### config.mk
export PLATFORM = ihp-sg13g2
export DESIGN_NAME = awg_seq_ctrl
export DESIGN_NICKNAME = d
export VERILOG_FILES = /design/src/rtl/awg_seq_ctrl.sv
export SDC_FILE = /design/constraint.sdc
export NUM_CORES = 1
export LEC_CHECK = 0
export BUFFER_PORTS_ARGS = -buffer_cell sg13g2_buf_1
export CORE_ASPECT_RATIO = 0.6
export CORE_UTILIZATION = 62
export DETAILED_ROUTE_END_ITERATION = 10
export GPL_TIMING_DRIVEN = 0
export HOLD_SLACK_MARGIN = 0.02
export PLACE_DENSITY_LB_ADDON = 0.2
export SLEW_MARGIN = 20
export SYNTH_ARGS = -nofsm -noshare
export SYNTH_HDL_FRONTEND = slang
export SYNTH_SLANG_ARGS = --single-unit
### constraint.sdc
create_clock -name clk -period 2.48 [get_ports clk]
set_input_delay 0.372 -clock clk [delete_from_list [all_inputs] [get_ports clk]]
set_output_delay 0.372 -clock clk [all_outputs]
set_load 0.01 [all_outputs]
### src/rtl/awg_seq_ctrl.sv
// awg_seq_ctrl: command-driven configuration sequencer for the two-channel
// signal generator. A valid/ready command port loads a shadow copy of the
// command; every generator-facing output is updated on one commit edge so the
// generator never sees a partially applied configuration. An automatic
// frequency-code sweep steps state_freq every DWELL_CYCLES clocks.
//
// Optional feature macro: SWEEP_PINGPONG_EN
//   defined   - sweep bounces lo..hi..lo (endpoints held one dwell each)
//   undefined - sweep wraps hi -> lo; no direction register exists
//
// Ports:
//   clk, rst_n            clock, asynchronous active-low reset
//   cmd_valid/cmd_ready   command handshake
//   cmd_op[2:0]           opcode
//   cmd_arg[11:0]         opcode argument
//   state[2:0]            wave select (7 = off)
//   state_freq[11:0]      frequency code, [11:4] tied to 0
//   state_amp[3:0]        amplitude code
//   state_phase[7:0]      channel-B phase code
//   sweep_active          sweep running
//   err                   one-cycle pulse on a rejected command
module awg_seq_ctrl #(
  parameter int unsigned DWELL_W      = 32,
  parameter int unsigned DWELL_CYCLES = 50_000_000
) (
  input  logic        clk,
  input  logic        rst_n,
  input  logic        cmd_valid,
  output logic        cmd_ready,
  input  logic [2:0]  cmd_op,
  input  logic [11:0] cmd_arg,
  output logic [2:0]  state,
  output logic [11:0] state_freq,
  output logic [3:0]  state_amp,
  output logic [7:0]  state_phase,
  output logic        sweep_active,
  output logic        err
);

  localparam logic [0:0] ST_IDLE   = 1'b0;
  localparam logic [0:0] ST_COMMIT = 1'b1;

  localparam logic [2:0] OP_SET_WAVE  = 3'd0;
  localparam logic [2:0] OP_SET_FREQ  = 3'd1;
  localparam logic [2:0] OP_SET_AMP   = 3'd2;
  localparam logic [2:0] OP_SET_PHASE = 3'd3;
  localparam logic [2:0] OP_SWEEP     = 3'd4;
  localparam logic [2:0] OP_STOP      = 3'd5;
  localparam logic [2:0] OP_MUTE      = 3'd6;
  localparam logic [2:0] OP_UNMUTE    = 3'd7;

  localparam logic [2:0] WAVE_OFF = 3'd7;
  localparam logic [DWELL_W-1:0] DWELL_LAST = DWELL_W'(DWELL_CYCLES - 1);

  // Registered state
  logic [0:0]         fsm_q, fsm_d;
  logic [2:0]         op_q;
  logic [7:0]         arg_q;
  logic [2:0]         saved_q, saved_d;
  logic [3:0]         freq_q, freq_d;
  logic [3:0]         lo_q, lo_d, hi_q, hi_d;
  logic [DWELL_W-1:0] cnt_q, cnt_d;
  logic [2:0]         state_d;
  logic [3:0]         amp_d;
  logic [7:0]         phase_d;
  logic               active_d, err_d;
`ifdef SWEEP_PINGPONG_EN
  logic               down_q, down_d;
`endif

  // Argument bits [11:8] carry no meaning for any opcode
  logic unused_arg_c;
  assign unused_arg_c = ^cmd_arg[11:8];

  // Argument field decode from the shadow copy
  logic [2:0] wave_arg_c;
  logic [3:0] lo_arg_c, hi_arg_c;
  logic       freq_ok_c, sweep_ok_c, commit_c, halt_c;

  assign wave_arg_c = arg_q[2:0];
  assign lo_arg_c   = arg_q[3:0];
  assign hi_arg_c   = arg_q[7:4];
  assign freq_ok_c  = (lo_arg_c >= 4'd1) && (lo_arg_c <= 4'd6);
  assign sweep_ok_c = (lo_arg_c >= 4'd1) && (lo_arg_c < hi_arg_c) && (hi_arg_c <= 4'd6);
  assign commit_c   = (fsm_q == ST_COMMIT);
  // Legal commands that own state_freq override a coincident sweep step
  assign halt_c     = commit_c && (((op_q == OP_SET_FREQ) && freq_ok_c) ||
                                   ((op_q == OP_SWEEP) && sweep_ok_c) ||
                                   (op_q == OP_STOP));

  assign state_freq = {8'd0, freq_q};

  // Next-state logic: command FSM, sweep stepping, then command commit
  always_comb begin
    fsm_d    = fsm_q;
    saved_d  = saved_q;
    freq_d   = freq_q;
    lo_d     = lo_q;
    hi_d     = hi_q;
    cnt_d    = cnt_q;
    state_d  = state;
    amp_d    = state_amp;
    phase_d  = state_phase;
    active_d = sweep_active;
    err_d    = 1'b0;
`ifdef SWEEP_PINGPONG_EN
    down_d   = down_q;
`endif

    case (fsm_q)
      ST_IDLE:   if (cmd_valid) fsm_d = ST_COMMIT;
      ST_COMMIT: fsm_d = ST_IDLE;
      default:   fsm_d = ST_IDLE;
    endcase

    if (sweep_active && !halt_c) begin
      if (cnt_q == DWELL_LAST) begin
        cnt_d = '0;
`ifdef SWEEP_PINGPONG_EN
        if (!down_q) begin
          if (freq_q == hi_q) begin
            down_d = 1'b1;
            freq_d = freq_q - 4'd1;
          end else begin
            freq_d = freq_q + 4'd1;
          end
        end else begin
          if (freq_q == lo_q) begin
            down_d = 1'b0;
            freq_d = freq_q + 4'd1;
          end else begin
            freq_d = freq_q - 4'd1;
          end
        end
`else
        freq_d = (freq_q == hi_q) ? lo_q : freq_q + 4'd1;
`endif
      end else begin
        cnt_d = cnt_q + DWELL_W'(1);
      end
    end

    if (commit_c) begin
      case (op_q)
        OP_SET_WAVE: begin
          if ((wave_arg_c == 3'd5) || (wave_arg_c == 3'd6)) begin
            err_d = 1'b1;
          end else begin
            state_d = wave_arg_c;
            if (wave_arg_c != WAVE_OFF) saved_d = wave_arg_c;
          end
        end
        OP_SET_FREQ: begin
          if (freq_ok_c) begin
            freq_d   = lo_arg_c;
            active_d = 1'b0;
          end else begin
            err_d = 1'b1;
          end
        end
        OP_SET_AMP:   amp_d   = arg_q[3:0];
        OP_SET_PHASE: phase_d = arg_q;
        OP_SWEEP: begin
          if (sweep_ok_c) begin
            freq_d   = lo_arg_c;
            lo_d     = lo_arg_c;
            hi_d     = hi_arg_c;
            cnt_d    = '0;
            active_d = 1'b1;
`ifdef SWEEP_PINGPONG_EN
            down_d   = 1'b0;
`endif
          end else begin
            err_d = 1'b1;
          end
        end
        OP_STOP: begin
          active_d = 1'b0;
          freq_d   = freq_q;
        end
        OP_MUTE:   state_d = WAVE_OFF;
        OP_UNMUTE: state_d = saved_q;
        default:   ;
      endcase
    end
  end

  // State and output registers
  always_ff @(posedge clk or negedge rst_n) begin
    if (!rst_n) begin
      fsm_q        <= ST_IDLE;
      op_q         <= 3'd0;
      arg_q        <= 8'd0;
      saved_q      <= 3'd0;
      freq_q       <= 4'd1;
      lo_q         <= 4'd1;
      hi_q         <= 4'd1;
      cnt_q        <= '0;
      state        <= WAVE_OFF;
      state_amp    <= 4'd0;
      state_phase  <= 8'd0;
      sweep_active <= 1'b0;
      err          <= 1'b0;
      cmd_ready    <= 1'b1;
`ifdef SWEEP_PINGPONG_EN
      down_q       <= 1'b0;
`endif
    end else begin
      fsm_q        <= fsm_d;
      if (cmd_valid && cmd_ready) begin
        op_q  <= cmd_op;
        arg_q <= cmd_arg[7:0];
      end
      saved_q      <= saved_d;
      freq_q       <= freq_d;
      lo_q         <= lo_d;
      hi_q         <= hi_d;
      cnt_q        <= cnt_d;
      state        <= state_d;
      state_amp    <= amp_d;
      state_phase  <= phase_d;
      sweep_active <= active_d;
      err          <= err_d;
      cmd_ready    <= (fsm_d == ST_IDLE);
`ifdef SWEEP_PINGPONG_EN
      down_q       <= down_d;
`endif
    end
  end

endmodule
==> results.cfg, run 1 <==
[min_path]
hold_class = in -> reg
hold_depth = 3
hold_start = cmd_arg[0]
min_to = arg_q[0]

[global_routing]
grt.total_usage_pct = 8.93
grt_max_degree = 17
antenna_found_initial = 0
grt_pass1_wl_microns = 20400
overflow = 0
first_global_vias = 3198

[worst_setup_path]
reg2reg_slack_ns = 0.57
r2r_end = cnt_q[22]
worstPathCellList = buf_2 -> buf_1 -> nand2b_1 -> o21ai_1 -> o21ai_1 -> nor2_1 -> nand2b_1 -> buf_2 -> buf_1 -> a21oi_1
cp.required_ns = 2.69
reg2reg_depth = 10
startpoint_type = flop
crit_family = buffers and inverters
crit_fanout = 8
critical_path_depth = 10
critPathSlowestCell = o21ai_1
r2r-start = arg_q[2]
timing.critical_path.buf_inv = 4
endpoint_kind = flop
crit_start = arg_q[2]
cpPeakStageDelay_ns = 0.30
path_class = reg -> reg
cp_data_arrival_time_ns = 2.11

[clock_network]
cts_setup_buffers = 0
cts_buffers = 17
htreeDepth = 4
cts_max_path_buffers = 2
root_buffer = buf_4
clock_latency_ns = 0.33
ctsResizeCount = 0
clkSinkCount = 77
cts_tree = built
path_clk_slew_ns = 0.03
cts_hold_buf = 0

[synthesis]
synth.distinct_cells = 30
ys_dominant_reg_cell = dfrbpq_1
postSynthAreaPerCell_sq_um = 18.0
syn_inst = 386
ys_warn_count = 1
syn_area_sq_um = 6960
synth-seq-cells = 77
seq_area_frac_synth_pct = 54.2

[floorplan]
rows = 21
tap_cells = 0
initial_core_util_pct = 64.3
die_height_microns = 117
fp.dieW_microns = 172
pin_count = 48
dieArea_sq_um = 20100
core_area_sq_um = 10800

[layout]
synthToLayoutAreaGrowth_pct = 12.9
drive_above_1_share_pct = 4.86
nFillCells = 482
final_cells = 473
finish.net_count = 490
insertedDiodeCount = 0

[drt]
avgViaCountPerCell = 6.25
drc = 0
dr.pass1.iters = 4
wl_per_cell_microns = 26.5
via_count = 2958
antenna_left = 0
drtIter0Drc = 145
wirelength_microns = 12500

[pwr]
seqPwrFrac_pct = 61.3
p_clk_share_pct = 23.6
ir_worst_vdd_mv = 5.26
combPwrFrac_pct = 15.2
p_sw_share_pct = 20.7
p_switching_mw = 0.716
p_leak_nw = 229
internal_power_mw = 2.75
power_per_cell_area_nw_per_um2 = 441
finalPower_mw = 3.46

[outcome]
status = finished, violations left
violations = fanout limit

[place]
gp_congestion = 0.478
detailed_place_hpwl_microns = 9610
dp.cells = 453
port_buffers = 35

[sta]
post-route-period-util_pct = 76.9
rsz0062_at_grt = false
setup_tns_ns = 0
max_freq_mhz = 525
finalClockSkew_ns = 0.00440
min_period_ns = 1.91
hold_viol = 0
fanout_violations = 1
max_slew_margin_pct = 85.9
worst_pin_slew_ns = 0.354
setup_violations = 0
maxSlewViolCount = 0

[job]
drv_cap = 0
metrics by stage:
step / setup slack [ns] / hold slack (ns) / util (%) / instance area, sq um
after floorplan: 1.14 / 0.258 / - / 7010
after global placement: 0.0267 / 0.268 / 67.1 / 7260
after detailed placement: 0.596 / 0.268 / 68.8 / 7440
after CTS: 0.572 / 0.180 / 72.6 / 7850
after global routing: 0.326 / 0.172 / 72.6 / 7850
final: 0.574 / 0.189 / 72.6 / 7850
cells by family after synthesis:
family | Yosys count | synth area share, %
xor gates and xnor gates | 31 | 6.47
other | 1 | 0.104
DFF | 77 | 54.2
buffers and inverters | 43 | 4.25
and+or+nand+nor | 152 | 20.3
AOI/OAI and AO/OA | 53 | 7.07
muxes | 29 | 7.56
worst max-delay path by stage:
stage / end / slack [ns]
3_5_place_dp: cnt_q[21] / 0.60
6_report: cnt_q[22] / 0.57
5_1_grt: cnt_q[20] / 0.33
4_1_cts: cnt_q[22] / 0.57
2_1_floorplan: cnt_q[21] / 1.14
3_3_place_gp: state_phase[2] / 0.03
power by group through the flow:
stage          clock (mW)  sequential [mW]  combinational [mW]
2_1_floorplan           0             2.13               0.320
3_3_place_gp            0             2.13               0.493
3_5_place_dp            0             2.14               0.526
4_1_cts             0.828             2.12               0.530
5_1_grt             0.880             2.14               0.582
6_report            0.817             2.12               0.525
state kept, by name, indices dropped and copies added, names as in the netlist:
name and cells:
sweep_active 1, commit_c 1, state_phase 8, cnt_q 32, hi_q 4, state_amp 4
op_q 3, err 1, lo_q 4, cmd_ready 1, freq_q 4, saved_q 3
arg_q 8, state 3
cells in the final DEF (no fill, tap or decap), types with 6 or more instances in the layout:
cell type	synthesis	layout
dfrbpq_1	77	77
buf_1	21	81
a21oi_1	26	26
or3_1	9	9
buf_8	0	16
nand3b_1	7	7
mux2_1	29	29
nor3_1	6	6
o21ai_1	24	24
nand2_1	13	13
tielo	1	8
inv_1	17	20
and2_1	7	7
xor2_1	13	13
nor2_1	46	46
nor4_1	8	8
xnor2_1	18	18
nor2b_1	10	10
nand4_1	12	12
nand3_1	16	16
per-layer routing:
layer	wire length [microns]	track usage [%]
Metal2	6200	20.2
Metal3	6140	15.9
Metal4	205	0
Metal5	0	0
Yosys cell counts, drive strengths merged (3+ instances only):
master	number	share of area, %
or3	9	1.6
and2	7	0.91
nor2b	10	1.3
a21oi	26	3.4
nand3b	7	1.3
and3	5	0.91
nand3	16	2.1
and4	3	0.63
nand4	12	1.9
dfrbpq	77	54
nor2	47	5.0
buf	26	2.9
mux2	29	7.6
nor4	8	1.3
xor2	13	2.7
nor3	6	0.78
o21ai	24	3.1
xnor2	18	3.8
nand2	13	1.4
nand2b	5	0.65
inv	17	1.3
tightest hold or removal path: stages:
cell	delay (ns)
buf_1	0.05
nand2_1	0.03
o21ai_1	0.04
final cells by class:
type                    count  area [sq um]  share of cell area (%)
multi-input cells         265          2880                    36.7
inverters                  17          92.5                    1.18
flip-flops and latches     77          3770                    48.0
tie cells                   8          58.1                   0.740
clock inverters             3          16.3                   0.208
plain buffers              26           203                    2.59
repair buffers             60           435                    5.55
clock buffers              17           392                    4.99
Power figures use the tool's default switching activity.
==> run 2: changes to the inputs <==
--- a/config.mk
+++ b/config.mk
@@ -7,7 +7,7 @@
 export LEC_CHECK = 0
 export BUFFER_PORTS_ARGS = -buffer_cell sg13g2_buf_1
 export CORE_ASPECT_RATIO = 0.6
-export CORE_UTILIZATION = 62
+export CORE_UTILIZATION = 52
 export DETAILED_ROUTE_END_ITERATION = 10
 export GPL_TIMING_DRIVEN = 0
 export HOLD_SLACK_MARGIN = 0.02
==> constraint.sdc (replaced) <==
create_clock -name clk -period 1.55 [get_ports clk]
set_input_delay 0.2325 -clock clk [delete_from_list [all_inputs] [get_ports clk]]
set_output_delay 0.2325 -clock clk [all_outputs]
set_load 0.01 [all_outputs]
==> run 2 against run 1 <==
Net effect: the flow still finishes with violations (fanout limit); worst setup slack worse by 0.50 ns; fmax is 29% higher; power is 86% higher; routed wire length is 4.8% higher; register-to-register slack worse by 0.50 ns; count of clock-buffer cells in the layout stayed put; critical path depth is 2 lower; cell area is 7.2% higher; clock skew is 0.0034 ns higher; critical endpoint unchanged; largest cell class unchanged.
==> results.cfg, run 2 (synthesis gave the netlist of run 1 again) <==
[floorplan]
tap_cells = 0
fp.dieW_microns = 184
dieArea_sq_um = 23000
die_height_microns = 125
pin_count = 48
core_area_sq_um = 12900
rows = 23
initial_core_util_pct = 53.8

[min_path]
hold_start = cmd_arg[0]
hold_class = in -> reg
min_to = arg_q[0]
hold_depth = 3

[layout]
top_regs = cnt_q x32, arg_q x8, state_phase x8
drive_above_1_share_pct = 8.85
insertedDiodeCount = 0
synthToLayoutAreaGrowth_pct = 21.0
layout_common_cells = buf_1, dfrbpq_1, nor2_1
finish.net_count = 503
utilization_pct = 65.0
largest_register_ffs = 32
largest_register = cnt_q
final_common_cell = buf_1
fin_area_sq_um = 8420

[sta]
finalClockSkew_ns = 0.00775
post-route-period-util_pct = 95.3
max_freq_mhz = 677
worst_pin_slew_ns = 0.286
hold_viol = 0
min_period_ns = 1.48
setup_violations = 0
fanout_violations = 1
maxSlewViolCount = 0
max_slew_margin_pct = 88.6
worst_slack_ns = 0.0735
setup_tns_ns = 0

[clock_network]
clock_latency_ns = 0.30
cts_hold_buf = 0
htreeDepth = 4
clkSinkCount = 77
cts_max_path_buffers = 2
root_buffer = buf_8
cts_tree = built
cts_buffers = 17
path_clk_slew_ns = 0.03

[global_routing]
grt_max_degree = 17
antenna_found_initial = 0
grt_pass1_wl_microns = 20500
overflow = 0
grt.total_usage_pct = 7.91
first_global_vias = 3121

[place]
gp_congestion = 0.498
port_buffers = 35
detailed_place_hpwl_microns = 9420
post_dp_cell_area_sq_um = 7430
pre_cts_slack_ns = -0.338

[pwr]
power_per_cell_area_nw_per_um2 = 767
ir_worst_vdd_mv = 8.58
p_leak_nw = 341

[worst_setup_path]
startpoint_type = flop
r2r_end = cnt_q[22]
crit_fanout = 8
endpoint_kind = flop
reg2reg_slack_ns = 0.07
reg2reg_depth = 8
path_class = reg -> reg
cp.required_ns = 1.71
r2r-start = cnt_q[1]
cp_data_arrival_time_ns = 1.64

[outcome]
status = finished, violations left
violations = fanout limit

[drt]
wl_per_cell_microns = 27.0
drc = 0
via_count = 2992
wirelength_microns = 13100
avgViaCountPerCell = 6.16
dr.pass1.iters = 4
antenna_left = 0
drtIter0Drc = 136

[job]
drv_cap = 0
[run 2: cell count changes in the layout (fill, tap and decap cells not counted), moves of 2 or more]
cell	delta
buf_1	+4
buf_8	-14
dfrbpq_2	+2
nor4_1	-4
nor4_2	+4
buf_16	+16
buf_2	+6
dfrbpq_1	-2
[run 2: final cells by class]
cell class	count	area [sq um]
buffer	26	220
clock buffer	17	749
clock inverter	3	16.3
fill	615	4520
inverter	17	94.3
multi-input combinational	265	2950
sequential	77	3780
tie	8	58.1
timing repair buffer	73	555
[run 2: worst max path at each step]
stage / start / slack, ns / cells after the start / to
after floorplan: cnt_q[1] / 0.21 / 7 / cnt_q[21]
after global placement: rst_n / -0.79 / 1 / state_phase[2]
after detailed placement: arg_q[2] / -0.34 / 10 / cnt_q[21]
after CTS: arg_q[2] / 0.009 / 10 / cnt_q[22]
after global routing: op_q[1] / -0.008 / 7 / freq_q[2]
final: cnt_q[1] / 0.07 / 8 / cnt_q[22]
[run 2: worst max-delay path, stage by stage, from the launching register on]
cell	delay, ns
dfrbpq_1	0.22
nand4_1	0.20
nor2_2	0.17
nand3_1	0.16
or3_1	0.17
buf_4	0.08
buf_2	0.11
or3_1	0.16
a21oi_1	0.08
[run 2: report_power, final]
part           total [mW]  switching [mW]  internal (mW)
sequential           3.40           0.182           3.21
combinational       0.866           0.446          0.420
clock                2.19           0.642           1.55
total                6.45            1.27           5.18
[run 2: timing repair]
action / CTS / global route
setup buffers: 7 / 9
gates resized for setup: 12 / 9
pin swaps: 6 / 9
setup endpoints to repair: 43 / 39
[run 2: metal layers]
metal	wire length (microns)	up-vias	global-route usage, %
Metal1	-	1568	-
Metal2	6290	1384	17.3
Metal3	6620	40	14.5
Metal4	234	0	0
Metal5	0	-	0
[run 2: per-stage QoR]
step | cells | hold slack, ns | power, mW
3_5_place_dp | 451 | 0.275 | 4.25
5_1_grt | 486 | 0.0763 | 6.70
6_report | 486 | 0.0951 | 6.45
2_1_floorplan | 393 | 0.258 | 3.92
3_3_place_gp | 428 | 0.271 | 4.22
4_1_cts | 478 | 0.0892 | 6.48
==> run 3: changes to the inputs <==
--- a/config.mk
+++ b/config.mk
@@ -12,6 +12,7 @@
 export GPL_TIMING_DRIVEN = 0
 export HOLD_SLACK_MARGIN = 0.02
 export PLACE_DENSITY_LB_ADDON = 0.2
+export SETUP_SLACK_MARGIN = 0.15
 export SLEW_MARGIN = 20
 export SYNTH_ARGS = -nofsm -noshare
 export SYNTH_HDL_FRONTEND = slang
==> run 3 against run 2 <==
Net effect: the flow still finishes with violations (fanout limit); sequential power barely moved; final cell count rose by 5.1%; cell area rose by 5.0%; hold slack improved by 0.0037 ns; largest power group unchanged.
==> results.cfg, run 3 (synthesis gave the netlist of run 1 again) <==
[layout]
drive_above_1_share_pct = 15.5
synthToLayoutAreaGrowth_pct = 27.1
fin_area_sq_um = 8840
layout_common_cells = buf_1, dfrbpq_1, nor2_1
final_common_cell = buf_1
largest_register = cnt_q
nFillCells = 579
top_regs = cnt_q x32, arg_q x8, state_phase x8
finish.net_count = 528
insertedDiodeCount = 0
final_cells = 511
largest_register_ffs = 32

[sta]
min_period_ns = 1.41
worst_pin_slew_ns = 0.285
setup_violations = 0
fanout_violations = 1
hold_viol = 0
finalClockSkew_ns = 0.0143
max_slew_margin_pct = 88.6
fin_hold_ws_ns = 0.0988
rsz0062_at_grt = true
setup_tns_ns = 0
maxSlewViolCount = 0
post-route-period-util_pct = 91.1
max_freq_mhz = 708

[worst_setup_path]
reg2reg_depth = 9
cp.required_ns = 1.73
r2r-start = cnt_q[21]
startpoint_type = flop
r2r_end = freq_q[1]
reg2reg_slack_ns = 0.14
crit_fanout = 5
path_class = reg -> reg
crit_start = cnt_q[21]
endpoint_kind = flop
setup.worst_path.end = freq_q[1]
cp_data_arrival_time_ns = 1.59

[floorplan]
rows = 23
initial_core_util_pct = 53.8
core_area_sq_um = 12900
pin_count = 48
fp.dieW_microns = 184
die_height_microns = 125
tap_cells = 0
dieArea_sq_um = 23000

[clock_network]
clkSinkCount = 77
clock_latency_ns = 0.30
cts_tree = built
path_clk_slew_ns = 0.03
htreeDepth = 4
cts_buffers = 17
cts_hold_buf = 0
cts_max_path_buffers = 2
root_buffer = buf_8

[place]
dp.cells = 451
post_dp_cell_area_sq_um = 7430
gp_congestion = 0.498
detailed_place_hpwl_microns = 9420
port_buffers = 35

[drt]
wl_metal4_microns = 407
dr.pass1.iters = 4
metal3_length_microns = 6780
drc = 0
wl_per_cell_microns = 26.8
routedLengthmetal2_microns = 6510
wirelength_microns = 13700
top_layer = Metal4
avgViaCountPerCell = 6.10
drtIter0Drc = 161
via_count = 3119
antenna_left = 0

[global_routing]
grt_pass1_wl_microns = 20800
grt_max_degree = 17
overflow = 0
first_global_vias = 3173
grt.total_usage_pct = 8.04
antenna_found_initial = 0

[outcome]
status = finished, violations left
violations = fanout limit

[min_path]
hold_class = in -> reg

[job]
drv_cap = 0

[pwr]
ir_worst_vdd_mv = 7.78
power_per_cell_area_nw_per_um2 = 738
p_leak_nw = 325
run 3: stage by stage:
step | total power, mW | utilization (%) | worst slack [ns]
floorplan | 3.92 | - | 0.207
global placement | 4.22 | 56.1 | -0.787
detailed placement | 4.25 | 57.4 | -0.338
CTS | 6.50 | 65.2 | 0.148
global route | 6.77 | 68.3 | 0.0844
finish | 6.53 | 68.3 | 0.138
run 3: where the power goes:
group	internal (mW)	switching (mW)
Clock	1.55	0.648
Combinational	0.465	0.457
Sequential	3.23	0.183
Total	5.24	1.29
run 3: final cells by class:
| class | count | area [sq um] | area share, % |
|---|---|---|---|
| buffer | 26 | 267 | 3.02 |
| clock buffer | 17 | 749 | 8.48 |
| inverter | 17 | 98.0 | 1.11 |
| clock inverter | 3 | 16.3 | 0.185 |
| multi-input combinational | 265 | 2980 | 33.8 |
| sequential | 77 | 3800 | 43.0 |
| timing repair buffer | 98 | 864 | 9.77 |
| tie | 8 | 58.1 | 0.657 |
run 3: routing by layer:
layer	vias to the layer above	global-route usage, %
Metal1	1623	-
Metal2	1423	17.7
Metal3	73	14.6
Metal4	0	0
Metal5	-	0
run 3: what timing repair did:
| item | CTS | global route |
|---|---|---|
| pin swaps | 17 | 25 |
| resized for setup | 30 | 41 |
| setup endpoints to repair | 45 | 39 |
| hold endpoints to repair | 0 | 0 |
| setup buffers | 14 | 26 |
run 3: worst min path at each step:
| stage | startpoint | endpoint | slack [ns] | cells after the start |
|---|---|---|---|---|
| 2_1_floorplan | lo_q[3] | lo_q[3] | 0.26 | 1 |
| 3_3_place_gp | lo_q[3] | lo_q[3] | 0.27 | 1 |
| 3_5_place_dp | lo_q[3] | lo_q[3] | 0.27 | 1 |
| 4_1_cts | cmd_arg[0] | arg_q[0] | 0.09 | 3 |
| 5_1_grt | cmd_valid | cmd_ready | 0.08 | 2 |
| 6_report | cmd_arg[0] | arg_q[0] | 0.1 | 3 |
run 3: worst max-delay path, stage by stage, from the launching register on:
cell      delay (ns)
dfrbpq_2        0.19
and4_1          0.19
nand3_1         0.15
buf_1           0.12
nor4_2          0.12
nand3_1         0.12
buf_4           0.11
buf_8           0.08
mux2_1          0.13
mux2_1          0.11
